## src/rtl/cache_port_arbiter.sv

```systemverilog
// cache_port_arbiter: two-port round-robin arbiter and access sequencer in front of a direct-mapped cache.
// Latency: a write or read hit responds 2 edges after accept; each read miss adds FILL + retry (2 edges).
// Backpressure: one request in flight; only the granted port sees ready, and only in IDLE; rsp strobes cannot be stalled.
//
// Ports:
//   clk, reset                  clock, asynchronous active-high reset
//   reqN_valid/ready/addr/we/wdata   requester handshakes, port 0 = instruction, port 1 = data
//   rspN_valid/rdata/err        one-cycle response strobes (write echoes wdata, error returns 0)
//   cache_address/is_write/write_data, cache_hit/read_data   single cache port
//   busy                        FSM not in IDLE
//   stat_hits/stat_misses       first-lookup hit/miss counters (saturating)
// Optional: define CACHE_ARB_STATS_EN to build the statistic counters; otherwise they read as 0.
module cache_port_arbiter #(
   parameter int MAX_LOOKUPS = 2,
   parameter int STAT_WIDTH  = 16
) (
   input  logic                  clk,
   input  logic                  reset,
   input  logic                  req0_valid,
   output logic                  req0_ready,
   input  logic [31:0]           req0_addr,
   input  logic                  req0_we,
   input  logic [31:0]           req0_wdata,
   input  logic                  req1_valid,
   output logic                  req1_ready,
   input  logic [31:0]           req1_addr,
   input  logic                  req1_we,
   input  logic [31:0]           req1_wdata,
   output logic                  rsp0_valid,
   output logic [31:0]           rsp0_rdata,
   output logic                  rsp0_err,
   output logic                  rsp1_valid,
   output logic [31:0]           rsp1_rdata,
   output logic                  rsp1_err,
   output logic [31:0]           cache_address,
   output logic                  cache_is_write,
   output logic [31:0]           cache_write_data,
   input  logic                  cache_hit,
   input  logic [31:0]           cache_read_data,
   output logic                  busy,
   output logic [STAT_WIDTH-1:0] stat_hits,
   output logic [STAT_WIDTH-1:0] stat_misses
);

   localparam int CW = (MAX_LOOKUPS < 1) ? 1 : $clog2(MAX_LOOKUPS + 1);
   localparam logic [CW-1:0] MAX_CNT = CW'(MAX_LOOKUPS);

   typedef enum logic [1:0] {IDLE = 2'd0, LOOKUP = 2'd1, FILL = 2'd2, RESP = 2'd3} state_t;

   state_t        state, state_nxt;
   logic          ptr, port_q, we_q, err_q;
   logic [31:0]   addr_q, wdata_q, rdata_q;
   logic [CW-1:0] lookups_q, lookups_inc;
   logic          ptr_valid, other_valid, grant_any, grant_port, accept, last_lookup;

   // The pointer port wins a tie; the other port is only granted when the pointer port is idle.
   assign ptr_valid   = ptr ? req1_valid : req0_valid;
   assign other_valid = ptr ? req0_valid : req1_valid;
   assign grant_any   = ptr_valid | other_valid;
   assign grant_port  = ptr_valid ? ptr : ~ptr;
   assign lookups_inc = lookups_q + 1'b1;
   assign last_lookup = (lookups_inc == MAX_CNT);

   always_ff @(posedge clk or posedge reset) begin
      if (reset) state <= IDLE;
      else       state <= state_nxt;
   end

   always_comb begin
      state_nxt      = state;
      accept         = 1'b0;
      req0_ready     = 1'b0;
      req1_ready     = 1'b0;
      cache_is_write = 1'b0;
      rsp0_valid     = 1'b0;
      rsp1_valid     = 1'b0;
      unique case (state)
         IDLE: begin
            // Ready is held low while reset is asserted so every output reads 0 in reset.
            if (grant_any && !reset) begin
               accept     = 1'b1;
               req0_ready = ~grant_port;
               req1_ready = grant_port;
               state_nxt  = LOOKUP;
            end
         end
         LOOKUP: begin
            cache_is_write = we_q;
            if (we_q || cache_hit || last_lookup) state_nxt = RESP;
            else                                  state_nxt = FILL;
         end
         FILL:    state_nxt = LOOKUP;
         RESP: begin
            rsp0_valid = ~port_q;
            rsp1_valid = port_q;
            state_nxt  = IDLE;
         end
         default: state_nxt = IDLE;
      endcase
   end

   always_ff @(posedge clk or posedge reset) begin
      if (reset) begin
         ptr       <= 1'b0;
         port_q    <= 1'b0;
         we_q      <= 1'b0;
         err_q     <= 1'b0;
         addr_q    <= '0;
         wdata_q   <= '0;
         rdata_q   <= '0;
         lookups_q <= '0;
      end else begin
         unique case (state)
            IDLE: begin
               if (accept) begin
                  port_q    <= grant_port;
                  addr_q    <= grant_port ? req1_addr  : req0_addr;
                  we_q      <= grant_port ? req1_we    : req0_we;
                  wdata_q   <= grant_port ? req1_wdata : req0_wdata;
                  lookups_q <= '0;
               end
            end
            LOOKUP: begin
               if (we_q) begin
                  rdata_q <= wdata_q;
                  err_q   <= 1'b0;
               end else if (cache_hit) begin
                  rdata_q <= cache_read_data;
                  err_q   <= 1'b0;
               end else begin
                  // The cache refills on this same edge, so the retry after FILL should hit.
                  lookups_q <= lookups_inc;
                  if (last_lookup) begin
                     rdata_q <= '0;
                     err_q   <= 1'b1;
                  end
               end
            end
            RESP:    ptr <= ~ptr;
            default: ;
         endcase
      end
   end

   assign cache_address    = addr_q;
   assign cache_write_data = wdata_q;
   assign busy             = (state != IDLE);
   assign rsp0_rdata       = rsp0_valid ? rdata_q : '0;
   assign rsp1_rdata       = rsp1_valid ? rdata_q : '0;
   assign rsp0_err         = rsp0_valid & err_q;
   assign rsp1_err         = rsp1_valid & err_q;

`ifdef CACHE_ARB_STATS_EN
   // Only the first LOOKUP of a request is counted, writes included.
   logic first_lookup;
   assign first_lookup = (state == LOOKUP) && (lookups_q == '0);

   always_ff @(posedge clk or posedge reset) begin
      if (reset) begin
         stat_hits   <= '0;
         stat_misses <= '0;
      end else if (first_lookup) begin
         if (cache_hit) begin
            if (stat_hits != '1) stat_hits <= stat_hits + 1'b1;
         end else begin
            if (stat_misses != '1) stat_misses <= stat_misses + 1'b1;
         end
      end
   end
`else
   assign stat_hits   = '0;
   assign stat_misses = '0;
`endif

endmodule

```

## config.mk

```make
export PLATFORM = asap7
export DESIGN_NAME = cache_port_arbiter
export DESIGN_NICKNAME = d
export VERILOG_FILES = /design/src/rtl/cache_port_arbiter.sv
export SDC_FILE = /design/constraint.sdc
export NUM_CORES = 1
export LEC_CHECK = 0
export BUFFER_PORTS_ARGS = -buffer_cell BUFx4_ASAP7_75t_R
export CORE_UTILIZATION = 54
export CORNER = WC
export DETAILED_ROUTE_END_ITERATION = 10
export PLACE_DENSITY_LB_ADDON = 0.05
export SLEW_MARGIN = 25
export SYNTH_ARGS = -nofsm -noshare
export SYNTH_HDL_FRONTEND = slang
export SYNTH_SLANG_ARGS = --single-unit
```

## constraint.sdc

```tcl
# times in ps, capacitances in fF
create_clock -name clk -period 1990 [get_ports clk]
set_input_delay 597 -clock clk [delete_from_list [all_inputs] [get_ports clk]]
set_output_delay 597 -clock clk [all_outputs]
set_load 1 [all_outputs]
```

## asap7_excerpts/config.mk

```make
# Some lines of asap7/config.mk
# A value set with ?= is a default, which the design's own settings replace.
export DONT_USE_CELLS          = *x1p*_ASAP7* *xp*_ASAP7*
export DONT_USE_CELLS          += SDF* ICG*
export IO_PLACER_H             ?= M4
export IO_PLACER_V             ?= M5
export PLACE_DENSITY ?= 0.60
export MIN_ROUTING_LAYER       ?= M2
export MIN_CLK_ROUTING_LAYER   ?= M4
export MAX_ROUTING_LAYER       ?= M7
```

## asap7_excerpts/tech.lef

```lef
# Some lines of asap7/lef/asap7_tech_1x_201209.lef
LAYER M1
  TYPE ROUTING ;
  DIRECTION VERTICAL ;
  PITCH 0.036 ;
  WIDTH 0.018 ;
END M1
LAYER M2
  TYPE ROUTING ;
  DIRECTION HORIZONTAL ;
  WIDTH 0.018 ;
  PITCH 0.045 0.036 ;
END M2
LAYER M3
  TYPE ROUTING ;
  DIRECTION VERTICAL ;
  PITCH 0.036 ;
  WIDTH 0.018 ;
END M3
LAYER M4
  TYPE ROUTING ;
  DIRECTION HORIZONTAL ;
  PITCH 0.048 ;
  WIDTH 0.024 ;
END M4
LAYER M5
  TYPE ROUTING ;
  DIRECTION VERTICAL ;
  PITCH 0.048 ;
  WIDTH 0.024 ;
END M5
LAYER M6
  TYPE ROUTING ;
  DIRECTION HORIZONTAL ;
  PITCH 0.064 ;
  WIDTH 0.032 ;
END M6
LAYER M7
  TYPE ROUTING ;
  DIRECTION VERTICAL ;
  PITCH 0.064 ;
  WIDTH 0.032 ;
  TYPE ROUTING ;
  DIRECTION VERTICAL ;
END M7
# Some lines of asap7/lef/asap7sc7p5t_28_R_1x_220121a.lef
SITE asap7sc7p5t
  CLASS CORE ;
  SIZE 0.054 BY 0.270 ;
END asap7sc7p5t
```

## asap7_excerpts/setRC.tcl

```tcl
# Some lines of asap7/setRC.tcl
# kohm/um and fF/um, for estimates until the routed wires are extracted.
set_layer_rc -layer M2 -resistance 4.62311E-02 -capacitance 1.84542E-01
set_layer_rc -layer M3 -resistance 3.63251E-02 -capacitance 1.53955E-01
set_layer_rc -layer M4 -resistance 2.03083E-02 -capacitance 1.89434E-01
set_layer_rc -layer M5 -resistance 1.93005E-02 -capacitance 1.71593E-01
set_layer_rc -layer M6 -resistance 1.18619E-02 -capacitance 1.76146E-01
set_layer_rc -layer M7 -resistance 1.25311E-02 -capacitance 1.47030E-01
set_wire_rc -signal -resistance 3.23151E-02 -capacitance 1.73323E-01
set_wire_rc -clock -resistance 5.13971E-02 -capacitance 1.44549E-01
```

## asap7_excerpts/cells.lib

```liberty
/* Excerpt of the cell library that the flow read, with its values unchanged. It holds, for a
   selection of cell families, the type with the most total area after synthesis of the first run.
   It also covers part of the worst setup path after layout of the first run. Some of that path's
   arcs have their delay table, with only the index points near the path's slews and loads. All
   files have the units and conditions of the first. Other cells, attributes and tables are omitted.
   */
/* asap7/lib/NLDM/asap7sc7p5t_INVBUF_RVT_SS_nldm_220122.lib.gz */
library (asap7sc7p5t_INVBUF_RVT_SS_nldm_211120) {
  delay_model : table_lookup;
  capacitive_load_unit (1,ff);
  leakage_power_unit : "1pW";
  time_unit : "1ps";
  voltage_unit : "1V";
  nom_temperature : 100;
  nom_voltage : 0.63;
  operating_conditions (PVT_0P63V_100C) {
    process : 1;
    temperature : 100;
    voltage : 0.63;
  }
  lu_table_template (delay_template_7x7_x1) {
    variable_1 : input_net_transition;
    variable_2 : total_output_net_capacitance;
  }
  cell (BUFx2_ASAP7_75t_R) {
    area : 0.0729;
    pin (Y) {
      direction : output;
      function : "A";
      max_capacitance : 92.16;
      timing () {
        related_pin : "A";
        timing_sense : positive_unate;
        timing_type : combinational;
        cell_rise (delay_template_7x7_x1) {
          index_1 ("40, 80, 160");
          index_2 ("23.04, 46.08");
          values ( \
            "107.291, 181.112", \
            "117.768, 191.583", \
            "132.318, 205.994" \
          );
        }
      }
    }
    pin (A) {
      direction : input;
      capacitance : 0.5065;
    }
  }
  cell (BUFx4_ASAP7_75t_R) {
    area : 0.10206;
    pin (Y) {
      direction : output;
      function : "A";
      max_capacitance : 184.32;
      timing () {
        related_pin : "A";
        timing_sense : positive_unate;
        timing_type : combinational;
        cell_fall (delay_template_7x7_x1) {
          index_1 ("5, 10, 20, 40, 80, 160");
          index_2 ("2.88, 5.76");
          values ( \
            "39.754, 45.3062", \
            "41.3493, 46.899", \
            "44.8485, 50.4083", \
            "52.3152, 57.8161", \
            "66.2139, 71.813", \
            "86.3026, 92.5362" \
          );
        }
      }
    }
    pin (A) {
      direction : input;
      capacitance : 0.511385;
    }
  }
}
/* asap7/lib/NLDM/asap7sc7p5t_OA_RVT_SS_nldm_211120.lib.gz */
library (asap7sc7p5t_OA_RVT_SS_nldm_211120) {
  cell (OA21x2_ASAP7_75t_R) {
    area : 0.10206;
    leakage_power () {
      value : 2495.68;
    }
    pin (Y) {
      direction : output;
      function : "(A1 * B) + (A2 * B)";
      max_capacitance : 92.16;
    }
    pin (A1) {
      direction : input;
      capacitance : 0.513005;
    }
    pin (A2) {
      direction : input;
      capacitance : 0.542924;
    }
    pin (B) {
      direction : input;
      capacitance : 0.531608;
    }
  }
}
/* asap7/lib/NLDM/asap7sc7p5t_SEQ_RVT_SS_nldm_220123.lib */
library (asap7sc7p5t_SEQ_RVT_SS_nldm_220123) {
  cell (DFFASRHQNx1_ASAP7_75t_R) {
    area : 0.37908;
    leakage_power () {
      value : 4004.39;
    }
    pin (QN) {
      direction : output;
      function : "IQN";
      max_capacitance : 46.08;
    }
    pin (CLK) {
      direction : input;
      capacitance : 0.433982;
    }
    pin (D) {
      direction : input;
      capacitance : 0.527811;
    }
    pin (RESETN) {
      direction : input;
      capacitance : 0.704025;
    }
    pin (SETN) {
      direction : input;
      capacitance : 1.02641;
    }
    ff (IQN,IQNN) {
      clear : "!SETN";
      clocked_on : "CLK";
      next_state : "!D";
      preset : "!RESETN";
    }
  }
}
/* asap7/lib/NLDM/asap7sc7p5t_SIMPLE_RVT_SS_nldm_211120.lib.gz */
library (asap7sc7p5t_SIMPLE_RVT_SS_nldm_211120) {
  lu_table_template (delay_template_7x7_x1) {
    variable_1 : input_net_transition;
    variable_2 : total_output_net_capacitance;
  }
  cell (NAND2x1_ASAP7_75t_R) {
    area : 0.08748;
    leakage_power () {
      value : 1019.9;
    }
    pin (Y) {
      direction : output;
      function : "(!A) + (!B)";
      max_capacitance : 46.08;
      timing () {
        related_pin : "A";
        timing_sense : negative_unate;
        timing_type : combinational;
        cell_rise (delay_template_7x7_x1) {
          index_1 ("80, 160, 320");
          index_2 ("1.44, 2.88");
          values ( \
            "44.0199, 56.3233", \
            "59.9014, 76.6312", \
            "81.7722, 104.887" \
          );
        }
      }
    }
    pin (A) {
      direction : input;
      capacitance : 0.924899;
    }
    pin (B) {
      direction : input;
      capacitance : 0.924444;
    }
  }
  cell (NOR2x1_ASAP7_75t_R) {
    area : 0.08748;
    leakage_power () {
      value : 1352.53;
    }
    pin (Y) {
      direction : output;
      function : "(!A * !B)";
      max_capacitance : 46.08;
    }
    pin (A) {
      direction : input;
      capacitance : 0.940205;
    }
    pin (B) {
      direction : input;
      capacitance : 0.955654;
    }
  }
  cell (NOR2x2_ASAP7_75t_R) {
    area : 0.1458;
    pin (Y) {
      direction : output;
      function : "(!A * !B)";
      max_capacitance : 92.16;
      timing () {
        related_pin : "B";
        timing_sense : negative_unate;
        timing_type : combinational;
        cell_fall (delay_template_7x7_x1) {
          index_1 ("160, 320");
          index_2 ("1.44, 2.88");
          values ( \
            "38.5984, 48.7032", \
            "54.1154, 67.5355" \
          );
        }
      }
    }
    pin (A) {
      direction : input;
      capacitance : 1.81013;
    }
    pin (B) {
      direction : input;
      capacitance : 1.92722;
    }
  }
  cell (OR2x2_ASAP7_75t_R) {
    area : 0.08748;
    pin (Y) {
      direction : output;
      function : "(A) + (B)";
      max_capacitance : 92.16;
      timing () {
        related_pin : "B";
        timing_sense : positive_unate;
        timing_type : combinational;
        cell_fall (delay_template_7x7_x1) {
          index_1 ("10, 20");
          index_2 ("11.52, 23.04, 46.08");
          values ( \
            "64.8681, 93.2879, 149.302", \
            "67.7275, 96.1593, 152.161" \
          );
        }
      }
    }
    pin (A) {
      direction : input;
      capacitance : 0.473034;
    }
    pin (B) {
      direction : input;
      capacitance : 0.486821;
    }
  }
}
```

# The excerpt's cells in the synthesized netlist of the first run
[synth_cells_by_type] cell_type="DFFASRHQNx1" count=104 total_area_um2=39.424
[synth_cells_by_type] cell_type="OA21x2" count=98 total_area_um2=10.002
[synth_cells_by_type] cell_type="NAND2x1" count=70 total_area_um2=6.124
[synth_cells_by_type] cell_type="NOR2x1" count=69 total_area_um2=6.036
[synth_cells_by_type] cell_type="BUFx2" count=68 total_area_um2=4.957
[synth_cells_by_type] cell_type="NOR2x2" count=2 total_area_um2=0.292
[synth_cells_by_type] cell_type="OR2x2" count=1 total_area_um2=0.087
[synth_cells_by_type] cell_type="types not in the excerpt (19)" count=347 total_area_um2=29.495
[synth_cells_by_type] cell_type="all cells" count=759 total_area_um2=96.418

# Slew, load and delay along the final worst setup path of the first run
# Loads are pin plus wire capacitance. Wire resistance can move a delay away from a plain table lookup.
[layout_launch] path_kind="input to output" port_arrival_ps=597.0
[layout_arcs] cell_type="BUFx4" arc="A -> Y" edges="fall -> fall" input_wire_delay_ps=0.0 in_slew_ps=0.1 fanout=2 output_load_fF=1.58 arc_delay_ps=35.7 t_out_ps=632.7
[layout_arcs] cell_type="OR2x2" arc="B -> Y" edges="fall -> fall" input_wire_delay_ps=0.1 in_slew_ps=17.1 fanout=32 output_load_fF=20.78 arc_delay_ps=86.1 t_out_ps=718.9
[layout_arcs] cell_type="NAND2x1" arc="A -> Y" edges="fall -> rise" input_wire_delay_ps=0.5 in_slew_ps=123.1 fanout=3 output_load_fF=1.72 arc_delay_ps=55.4 t_out_ps=774.8
[layout_arcs] cell_type="BUFx2" arc="A -> Y" edges="rise -> rise" input_wire_delay_ps=0.1 in_slew_ps=60.9 fanout=36 output_load_fF=27.04 arc_delay_ps=119.4 t_out_ps=894.3
[layout_arcs] cell_type="NOR2x2" arc="B -> Y" edges="rise -> fall" input_wire_delay_ps=2.6 in_slew_ps=213.5 fanout=2 output_load_fF=1.50 arc_delay_ps=44.3 t_out_ps=941.2
[layout_arcs] cell_type="BUFx4" arc="A -> Y" edges="fall -> fall" input_wire_delay_ps=0.1 in_slew_ps=46.6 fanout=1 output_load_fF=1.22 arc_delay_ps=51.4 t_out_ps=992.6
[layout_capture] t_arrival_ps=992.7 required_ps=1393.0 path_slack_ps=400.3

==> results of run 1 <==
-- sequential cells by signal, summed over array words and instances, names as in the netlist --
signal	count
ptr	1
port_q	1
rdata_q	32
lookups_q	2
cache_write_data	32
state	2
err_q	1
we_q	1
cache_address	32
-- power breakdown --
| part | switching [uW] | total (uW) | internal (uW) |
|---|---|---|---|
| Combinational | 80.9 | 190 | 108 |
| Clock | 15.3 | 27.9 | 12.6 |
| Sequential | 24.0 | 111 | 87.1 |
-- final cells by class --
cell class | instances | share of cell area
Clock buffer | 15 | 0.0132
Tie cell | 136 | 0.0449
Clock inverter | 1 | 0.000550
Sequential cell | 104 | 0.297
Multi-Input combinational cell | 451 | 0.333
Timing Repair Buffer | 321 | 0.254
Tap cell | 98 | 0.0215
Inverter | 108 | 0.0359
-- kinds of logic after synthesis --
logic type,synth area share
AO/OA/AOI/OAI,0.258
XOR/XNOR,0.00166
buffers and inverters,0.132
flip-flops,0.409
other,0.000907
AND/OR/NAND/NOR,0.198
-- tightest hold or removal path, stage by stage (launching register included) --
cell	delay, ps
DFFASRHQNx1	92
NAND2x1	17
OA21x2	25
-- per-stage QoR --
stage / utilization / setup WS, ps / std cells
floorplan: - / 583 / 893
global placement: 0.734 / 403 / 1212
detailed placement: 0.738 / 397 / 1214
CTS: 0.748 / 397 / 1230
global route: 0.755 / 381 / 1234
finish: 0.755 / 400 / 1234
-- placed cells by master (no fill, tap or decap) --
cell / netlist / final
AND3x1: 67 / 67
AND4x1: 2 / 2
AO21x1: 67 / 67
AO21x2: 1 / 1
AO32x1: 1 / 1
AOI21x1: 33 / 33
BUFx10: 0 / 3
BUFx12f: 1 / 2
BUFx16f: 0 / 4
BUFx2: 68 / 12
BUFx3: 11 / 3
BUFx4: 0 / 311
BUFx5: 0 / 1
DFFASRHQNx1: 104 / 104
INVx1: 108 / 107
INVx3: 0 / 1
INVx4: 0 / 1
NAND2x1: 70 / 70
NAND2x2: 1 / 1
NOR2x1: 69 / 69
NOR2x2: 2 / 2
OA211x2: 1 / 1
OA21x2: 98 / 98
OA22x2: 33 / 33
OR2x2: 1 / 1
OR3x1: 3 / 3
OR4x1: 1 / 1
TIEHIx1: 1 / 104
TIELOx1: 1 / 32
XNOR2x2: 1 / 1
-- per-layer routing --
layer,routed length (um),vias up,part of all wire,track usage
M7,0,-,0,0
M6,0,0,0,0
M5,200,0,0.083,0.0599
M4,371,191,0.15,0.0634
M3,1040,650,0.43,0.218
M2,787,3964,0.33,0.263
M1,-,3030,-,-
-- cell usage after synthesis (2+ instances only) --
master,instances,area share
AND3x1,67,0.061
NAND2x1,70,0.064
BUFx2,68,0.051
BUFx6f,8,0.012
OA22x2,33,0.050
BUFx4f,6,0.0073
AOI21x1,33,0.040
NOR2x2,2,0.0030
OR3x1,3,0.0027
AND4x1,2,0.0021
OA21x2,98,0.10
DFFASRHQNx1,104,0.41
BUFx3,11,0.010
NOR2x1,69,0.063
AO21x1,67,0.061
INVx1,108,0.049
-- worst paths after layout --
check / end / startpoint / slack, ps
min: cache_address[31]$_DFFE_PP0P_ / cache_address[31]$_DFFE_PP0P_ / 103
min in group asynchronous: cache_address[19]$_DFFE_PP0P_ / reset / 515
max in group asynchronous: rdata_q[11]$_DFFE_PP0P_ / reset / 1289
max reg2reg: rdata_q[10]$_DFFE_PP0P_ / we_q$_DFFE_PP0P_ / 1319
min reg2reg: cache_address[31]$_DFFE_PP0P_ / cache_address[31]$_DFFE_PP0P_ / 103
max: req1_ready / req1_valid / 400
==> impl_metrics.ini, run 1 <==
[sta]
worst_pin_slew_ps = 217
max_freq_ghz = 0.629
tns_ps = 0
setup_viol = 0
clock_skew_ps = 8.14
holdWs_ps = 103
slew_headroom = 0.321
rsz0062_at_grt = no
drv_slew = 0
period_share = 0.799
final.min_clock_period_ps = 1590
finalHoldViolations = 0

[synthesis]
yosysSeqAreaShare = 0.409
ys_ff_latch = 104
yosysWarnings = 1
avgSynthCellArea_sq_um = 0.127
syn_inst = 759
synthArstFlopShare = 1.00
synth_area_sq_um = 96.4
synth_flop_cell = DFFASRHQNx1
synth.distinct_cells = 26

[route]
drt_pre_antenna_iters = 4
antenna_left = 0
drc = 0
routedWlPerCell_um = 1.94
routed_wirelength_um = 2400
dr.first_iter.drc_count = 175
viasPerCell = 6.35
vias = 7835

[setup_path]
crit_cells = 6
worst_path_max_delay_cell = BUFx2
critPathMaxFanout = 36
crit_family = buffers and inverters
crit_arrival_ps = 993
required_ps = 1393
endpoint_kind = output pin
criticalPathCategory = input pin to output pin
path_buf_inv = 3
critPathMostFrequentCell = BUFx4
start_kind = input pin
r2r_cells = 5
max_stage_delay_ps = 119
crit_path_cell_trace = BUFx4 -> OR2x2 -> NAND2x1 -> BUFx2 -> NOR2x2 -> BUFx4

[global_routing]
grt_start_max_net_pins = 68
grtUsageTotal = 0.121
grt_pass1_vias = 7426
grt_pass1_wl_um = 3640
grt.overflow.total = 0

[cts]
cts_hold_buf = 0
h-tree-depth = 3
cts_resized = 0
cts_buffers = 9
cts_buffer_depth = 2
clkSinkCount = 104
cts-root-buf = BUFx4
post-cts-setup-buffers = 0
cts_tree = built
clock_latency_ps = 98
clk_pin_slew_ps = 44

[finish]
stdcell_area_sq_um = 133
final.fill_count = 1003
fin_nets = 1298
area_growth_pct = 37.5
antenna_cells = 0
multiInputGateArea_sq_um = 44.1
final_layout_size_suffix_gt1_frac = 0.419
seq_area_sq_um = 39.4

[hold_path]
min_path_type = flip-flop to flip-flop
min_path_cells = 2

[die]
core.rowCount = 49
core_sq_um = 176
die_w_um = 15.4
dieArea_sq_um = 236
die_h_um = 15.4
start_util = 0.549
boundaryPins = 335

[placement]
dp.final_hpwl_um = 1850
placed_area_sq_um = 130
port_buffers = 302
gp_congestion = 0.581

[flow_run]
drv_cap = 0

[pwr]
powerDensity_mw_per_mm2 = 2480
worst_ir_drop_vdd_v = 0.000860
leakagePower_uw = 1.53
power.total_uw = 329

[run_status]
outcome = completed
(Power assumes the default switching activity.)
==> run 2: changes to the inputs <==
Settings changed: CORE_UTILIZATION 54 to 50.
Clock period 1990 ps to 1570 ps, I/O delays scaled along.
==> impl_metrics.ini, run 2 (same netlist as run 1, synthesis figures left out) <==
[route]
drc = 0
antenna_left = 0
routedWlPerCell_um = 1.97
routed_wirelength_um = 2440
dr.first_iter.drc_count = 190
vias = 7878
viasPerCell = 6.35
drt_pre_antenna_iters = 3

[placement]
gp_congestion = 0.575
placed_area_sq_um = 130
port_buffers = 302
dp.final_hpwl_um = 1860

[global_routing]
grt.overflow.total = 0
grt_pass1_vias = 7425
grt_pass1_wl_um = 3730
grt_start_max_net_pins = 86
grtUsageTotal = 0.116

[pwr]
worst_ir_drop_vdd_v = 0.000986
powerDensity_mw_per_mm2 = 3120
leakagePower_uw = 1.53

[die]
boundaryPins = 335
dieArea_sq_um = 252
die_h_um = 15.9
core.rowCount = 51
die_w_um = 15.9
core_sq_um = 190
start_util = 0.507

[cts]
cts_buffer_depth = 2
clkSinkCount = 104
cts_hold_buf = 0
cts_tree = built
cts_buffers = 9
cts-root-buf = BUFx4
clk_pin_slew_ps = 48
h-tree-depth = 3
clock_latency_ps = 98
cts_resized = 0
post-cts-setup-buffers = 0

[finish]
fin_nets = 1301
final_common_cell = BUFx4
mostFrequentLayoutCells = 311 x BUFx4, 107 x INVx1, 104 x DFFASRHQNx1, 104 x TIEHIx1, 98 x OA21x2
final_layout_size_suffix_gt1_frac = 0.421
area_growth_pct = 37.9
stdcell_area_sq_um = 133
antenna_cells = 0
post-route-util = 0.699

[hold_path]
hold_start = cache_address[5]$_DFFE_PP0P_
min_path_type = flip-flop to flip-flop

[setup_path]
crit_family = simple AND/OR/NAND/NOR gates
max_stage_delay_ps = 90
crit_arrival_ps = 825
critical_path.startpoint = req1_valid
path_buf_inv = 3
critPathMostFrequentCell = BUFx4
required_ps = 1099
worst_path_max_delay_cell = OR2x2
start_kind = input pin
crit_path_cell_trace = BUFx4 -> OR2x2 -> NAND2x1 -> BUFx6f -> AND4x1 -> BUFx4
critPathMaxFanout = 67
rr_startpoint = we_q$_DFFE_PP0P_
criticalPathCategory = input pin to output pin
endpoint_kind = output pin

[sta]
rsz0062_at_grt = no
tns_ps = 0
max_freq_ghz = 0.772
period_share = 0.825
final.min_clock_period_ps = 1296
finalHoldViolations = 0
setup_viol = 0
slew_headroom = 0.320
clock_skew_ps = 6.94
worst_pin_slew_ps = 217
drv_slew = 0

[flow_run]
drv_cap = 0

[run_status]
outcome = completed
## run 2: changes by cell type in the layout (fill, tap and decap cells not counted)
cell,before,now
BUFx4f,0,1
BUFx6f,0,2
BUFx12f,2,3
INVx4,1,4
BUFx10,3,2
BUFx16f,4,3
BUFx2,12,10
## run 2: metrics by stage
stage               total power, uW  std cells  setup WS (ps)  hold WS, ps
finish                          414       1241            274          102
global route                    431       1241            251          106
CTS                             413       1235            263          103
detailed placement              381       1219            265          102
global placement                379       1215            265          102
floorplan                       313        893            415         91.7
## run 2: area by class of cell
cell class / count / area, sq um
fill: 1095 / 57.4
multi-input combinational: 451 / 44.1
sequential: 104 / 39.4
timing repair buffer: 324 / 34.1
tie: 136 / 5.95
inverter: 108 / 4.77
tap: 102 / 2.97
clock buffer: 12 / 1.27
clock inverter: 4 / 0.335
## run 2: per-layer routing
| layer | vias up | wire, um | global-route usage | share of wire |
|---|---|---|---|---|
| M7 | - | 0 | 0 | 0 |
| M1 | 3036 | - | - | - |
| M3 | 619 | 1050 | 0.206 | 0.43 |
| M4 | 195 | 367 | 0.0551 | 0.15 |
| M5 | 2 | 211 | 0.0584 | 0.086 |
| M6 | 0 | 0 | 0 | 0 |
| M2 | 4026 | 813 | 0.259 | 0.33 |
## run 2: where the power goes
part | internal (uW) | switching, uW | leakage, uW
combinational | 137 | 102 | 1.23
sequential | 110 | 30.2 | 0.276
clock | 12.2 | 20.8 | 0.0263
total | 259 | 153 | 1.53
## run 2: worst min-delay path, stage by stage (launching register included)
cell         delay (ps)
DFFASRHQNx1          93
NAND2x1              16
OA21x2               24
## run 2: path summary, 6_finish.rpt
path                                                    end  cells after the start  slack (ps)
max                                              req0_ready                      6         274
max reg2reg                         rdata_q[20]$_DFFE_PP0P_                      5         897
min                            cache_address[5]$_DFFE_PP0P_                      2         102
min in group asynchronous     cache_address[30]$_DFFE_PP0P_                      2         394
max in group asynchronous  cache_write_data[20]$_DFFE_PP0P_                      5         966
min reg2reg                    cache_address[5]$_DFFE_PP0P_                      2         102
==> run 3: changes to the inputs <==
Settings changed: ABC_AREA set to 1, CORE_UTILIZATION 50 to 45.
Clock period 1570 ps to 1130 ps, I/O delays scaled along.
==> impl_metrics.ini, run 3 <==
[global_routing]
grt_start_max_net_pins = 77
grt_pass1_vias = 7472
grt.overflow.total = 0
grt_pass1_wl_um = 3910
grtUsageTotal = 0.108

[setup_path]
crit_family = simple AND/OR/NAND/NOR gates
criticalPathCategory = input pin to output pin
crit_path_cell_trace = BUFx4 -> INVx1 -> AOI21x1 -> NAND2x2 -> NOR2x1 -> BUFx4
critPathMaxFanout = 20
required_ps = 791
start_kind = input pin
critPathMostFrequentCell = BUFx4
worst_path_max_delay_cell = NAND2x2
path_buf_inv = 3
max_stage_delay_ps = 86
crit_arrival_ps = 606
endpoint_kind = output pin

[cts]
cts_buffer_depth = 2
post-cts-setup-buffers = 0
cts_resized = 0
cts_buffers = 9
h-tree-depth = 3
cts_hold_buf = 0
cts_tree = built
clk_pin_slew_ps = 43
clock_latency_ps = 97
cts-root-buf = BUFx4
clkSinkCount = 104

[die]
core.rowCount = 54
core_sq_um = 216
dieArea_sq_um = 283
start_util = 0.459
die_h_um = 16.8
die_w_um = 16.8
boundaryPins = 335

[synthesis]
avgSynthCellArea_sq_um = 0.130
syn_inst = 761
synthArstFlopShare = 1.00
synth_xor_area_frac = 0.00162
synth_flop_cell = DFFASRHQNx1
synth.top_cells.by_count = 167 x OAI21x1, 107 x INVx1, 105 x NAND2x1
synth.top_cell.area_share = 0.398
yosysWarnings = 1
synth_comb_area_leader = compound AO/OA/AOI/OAI gates
synth_top_area_cell = DFFASRHQNx1
yosysMostFrequentCell = OAI21x1
synth.distinct_cells = 22
synth_area_leaders = DFFASRHQNx1 40%, OAI21x1 20%, NAND2x1 9.3%
synth_compound_area_frac = 0.250
synthSimpleGateAreaFrac = 0.225
synth_area_sq_um = 99.1
synth_fa_ha_area_frac = 0
ys_ff_latch = 104
yosysSeqAreaShare = 0.398

[pwr]
worst_ir_drop_vdd_v = 0.00147
swShare = 0.434
comb_power_share = 0.625
powerDensity_mw_per_mm2 = 3850
leakagePower_uw = 1.61
power.total_uw = 533
power_switching_uw = 231
pwr-share-clk = 0.094
power.internal_uw = 300
seqPwrFrac = 0.281

[route]
viasPerCell = 6.18
drc = 0
vias = 7796
routed_wirelength_um = 2520
drt_pre_antenna_iters = 3
dr.first_iter.drc_count = 106
antenna_left = 0
routedWlPerCell_um = 2.00

[finish]
mostFrequentLayoutCells = 311 x BUFx4, 167 x OAI21x1, 105 x INVx1, 105 x NAND2x1
area_growth_pct = 39.6
final_layout_size_suffix_gt1_frac = 0.314
antenna_cells = 0
final_common_cell = BUFx4
fin_nets = 1316

[sta]
timing.final.ws_setup_ps = 185
slew_headroom = 0.274
period_share = 0.836
tns_ps = 0
max_freq_ghz = 1.06
clock_skew_ps = 6.24
drv_slew = 0
finalHoldViolations = 0
rsz0062_at_grt = no
worst_pin_slew_ps = 232
final.min_clock_period_ps = 945
setup_viol = 0

[hold_path]
min_path_type = flip-flop to flip-flop

[placement]
dp.final_hpwl_um = 1950
gp_congestion = 0.560
port_buffers = 302
pre_cts_ws_ps = 185

[flow_run]
drv_cap = 0

[run_status]
outcome = completed
run 3: cell count changes after synthesis, sizes merged, moves of 33 or more:
cell	change
OA21	-98
NAND2	+37
AOI22	+33
AO21	-68
OA22	-33
OAI21	+167
run 3: final cells by class:
| type | count | area, sq um |
|---|---|---|
| clock buffer | 15 | 1.79 |
| clock inverter | 1 | 0.0875 |
| fill | 1281 | 77.4 |
| inverter | 112 | 5.07 |
| multi-input combinational | 456 | 47.2 |
| sequential | 104 | 39.4 |
| tap | 108 | 3.15 |
| tie | 136 | 5.95 |
| timing repair buffer | 330 | 35.6 |
run 3: worst register-to-register path, stage delays in order (launching register included):
cell         delay (ps)
DFFASRHQNx1         129
NAND2x2              49
INVx2                26
NAND2x2              88
BUFx2                93
BUFx6f               54
BUFx10               44
NAND2x1              22
OAI21x1              13
run 3: path summary, 6_finish.rpt:
kind	start	to	slack [ps]	depth (start not counted)
worst max-delay path	req0_valid	req1_ready	185	6
worst min-delay path	lookups_q[0]$_DFFE_PP0P_	lookups_q[0]$_DFFE_PP0P_	88	1
worst max register to register	state[1]$_DFFE_PP0P_	cache_write_data[27]$_DFFE_PP0P_	585	8
worst min register to register	lookups_q[0]$_DFFE_PP0P_	lookups_q[0]$_DFFE_PP0P_	88	1
max in group asynchronous	reset	rdata_q[13]$_DFFE_PP0P_	624	5
min in group asynchronous	reset	cache_address[16]$_DFFE_PP0P_	269	2
run 3: power groups by stage:
stage | registers, uW | clock network, uW | logic, uW
global route | 151 | 53.8 | 353
finish | 150 | 50.2 | 333
detailed placement | 152 | 0 | 326
global placement | 152 | 0 | 319
CTS | 150 | 51.1 | 327
floorplan | 151 | 0 | 237
run 3: logic make-up (layout without fill, tap and decap cells):
group                  Yosys count  count (layout)
flip-flops                     104             104
buffers and inverters          199             458
XOR/XNOR                         1               1
AO/OA/AOI/OAI                  204             204
AND/OR/NAND/NOR                251             251
other                            2             136
run 3: layer usage:
metal,GRT usage,vias up,wire length (um)
M4,0.0616,190,340
M5,0.0432,4,178
M2,0.242,4028,901
M6,0,0,0
M1,-,3029,-
M3,0.192,545,1100
M7,0,-,0
run 3: per-stage QoR:
step | area [sq um] | utilization | hold slack [ps] | cells
6_report | 138 | 0.641 | 88.2 | 1262
2_1_floorplan | 105 | - | 86.7 | 895
5_1_grt | 138 | 0.641 | 92.1 | 1262
3_5_place_dp | 134 | 0.622 | 89.8 | 1238
4_1_cts | 136 | 0.631 | 89.2 | 1254
3_3_place_gp | 133 | 0.616 | 89.5 | 1232
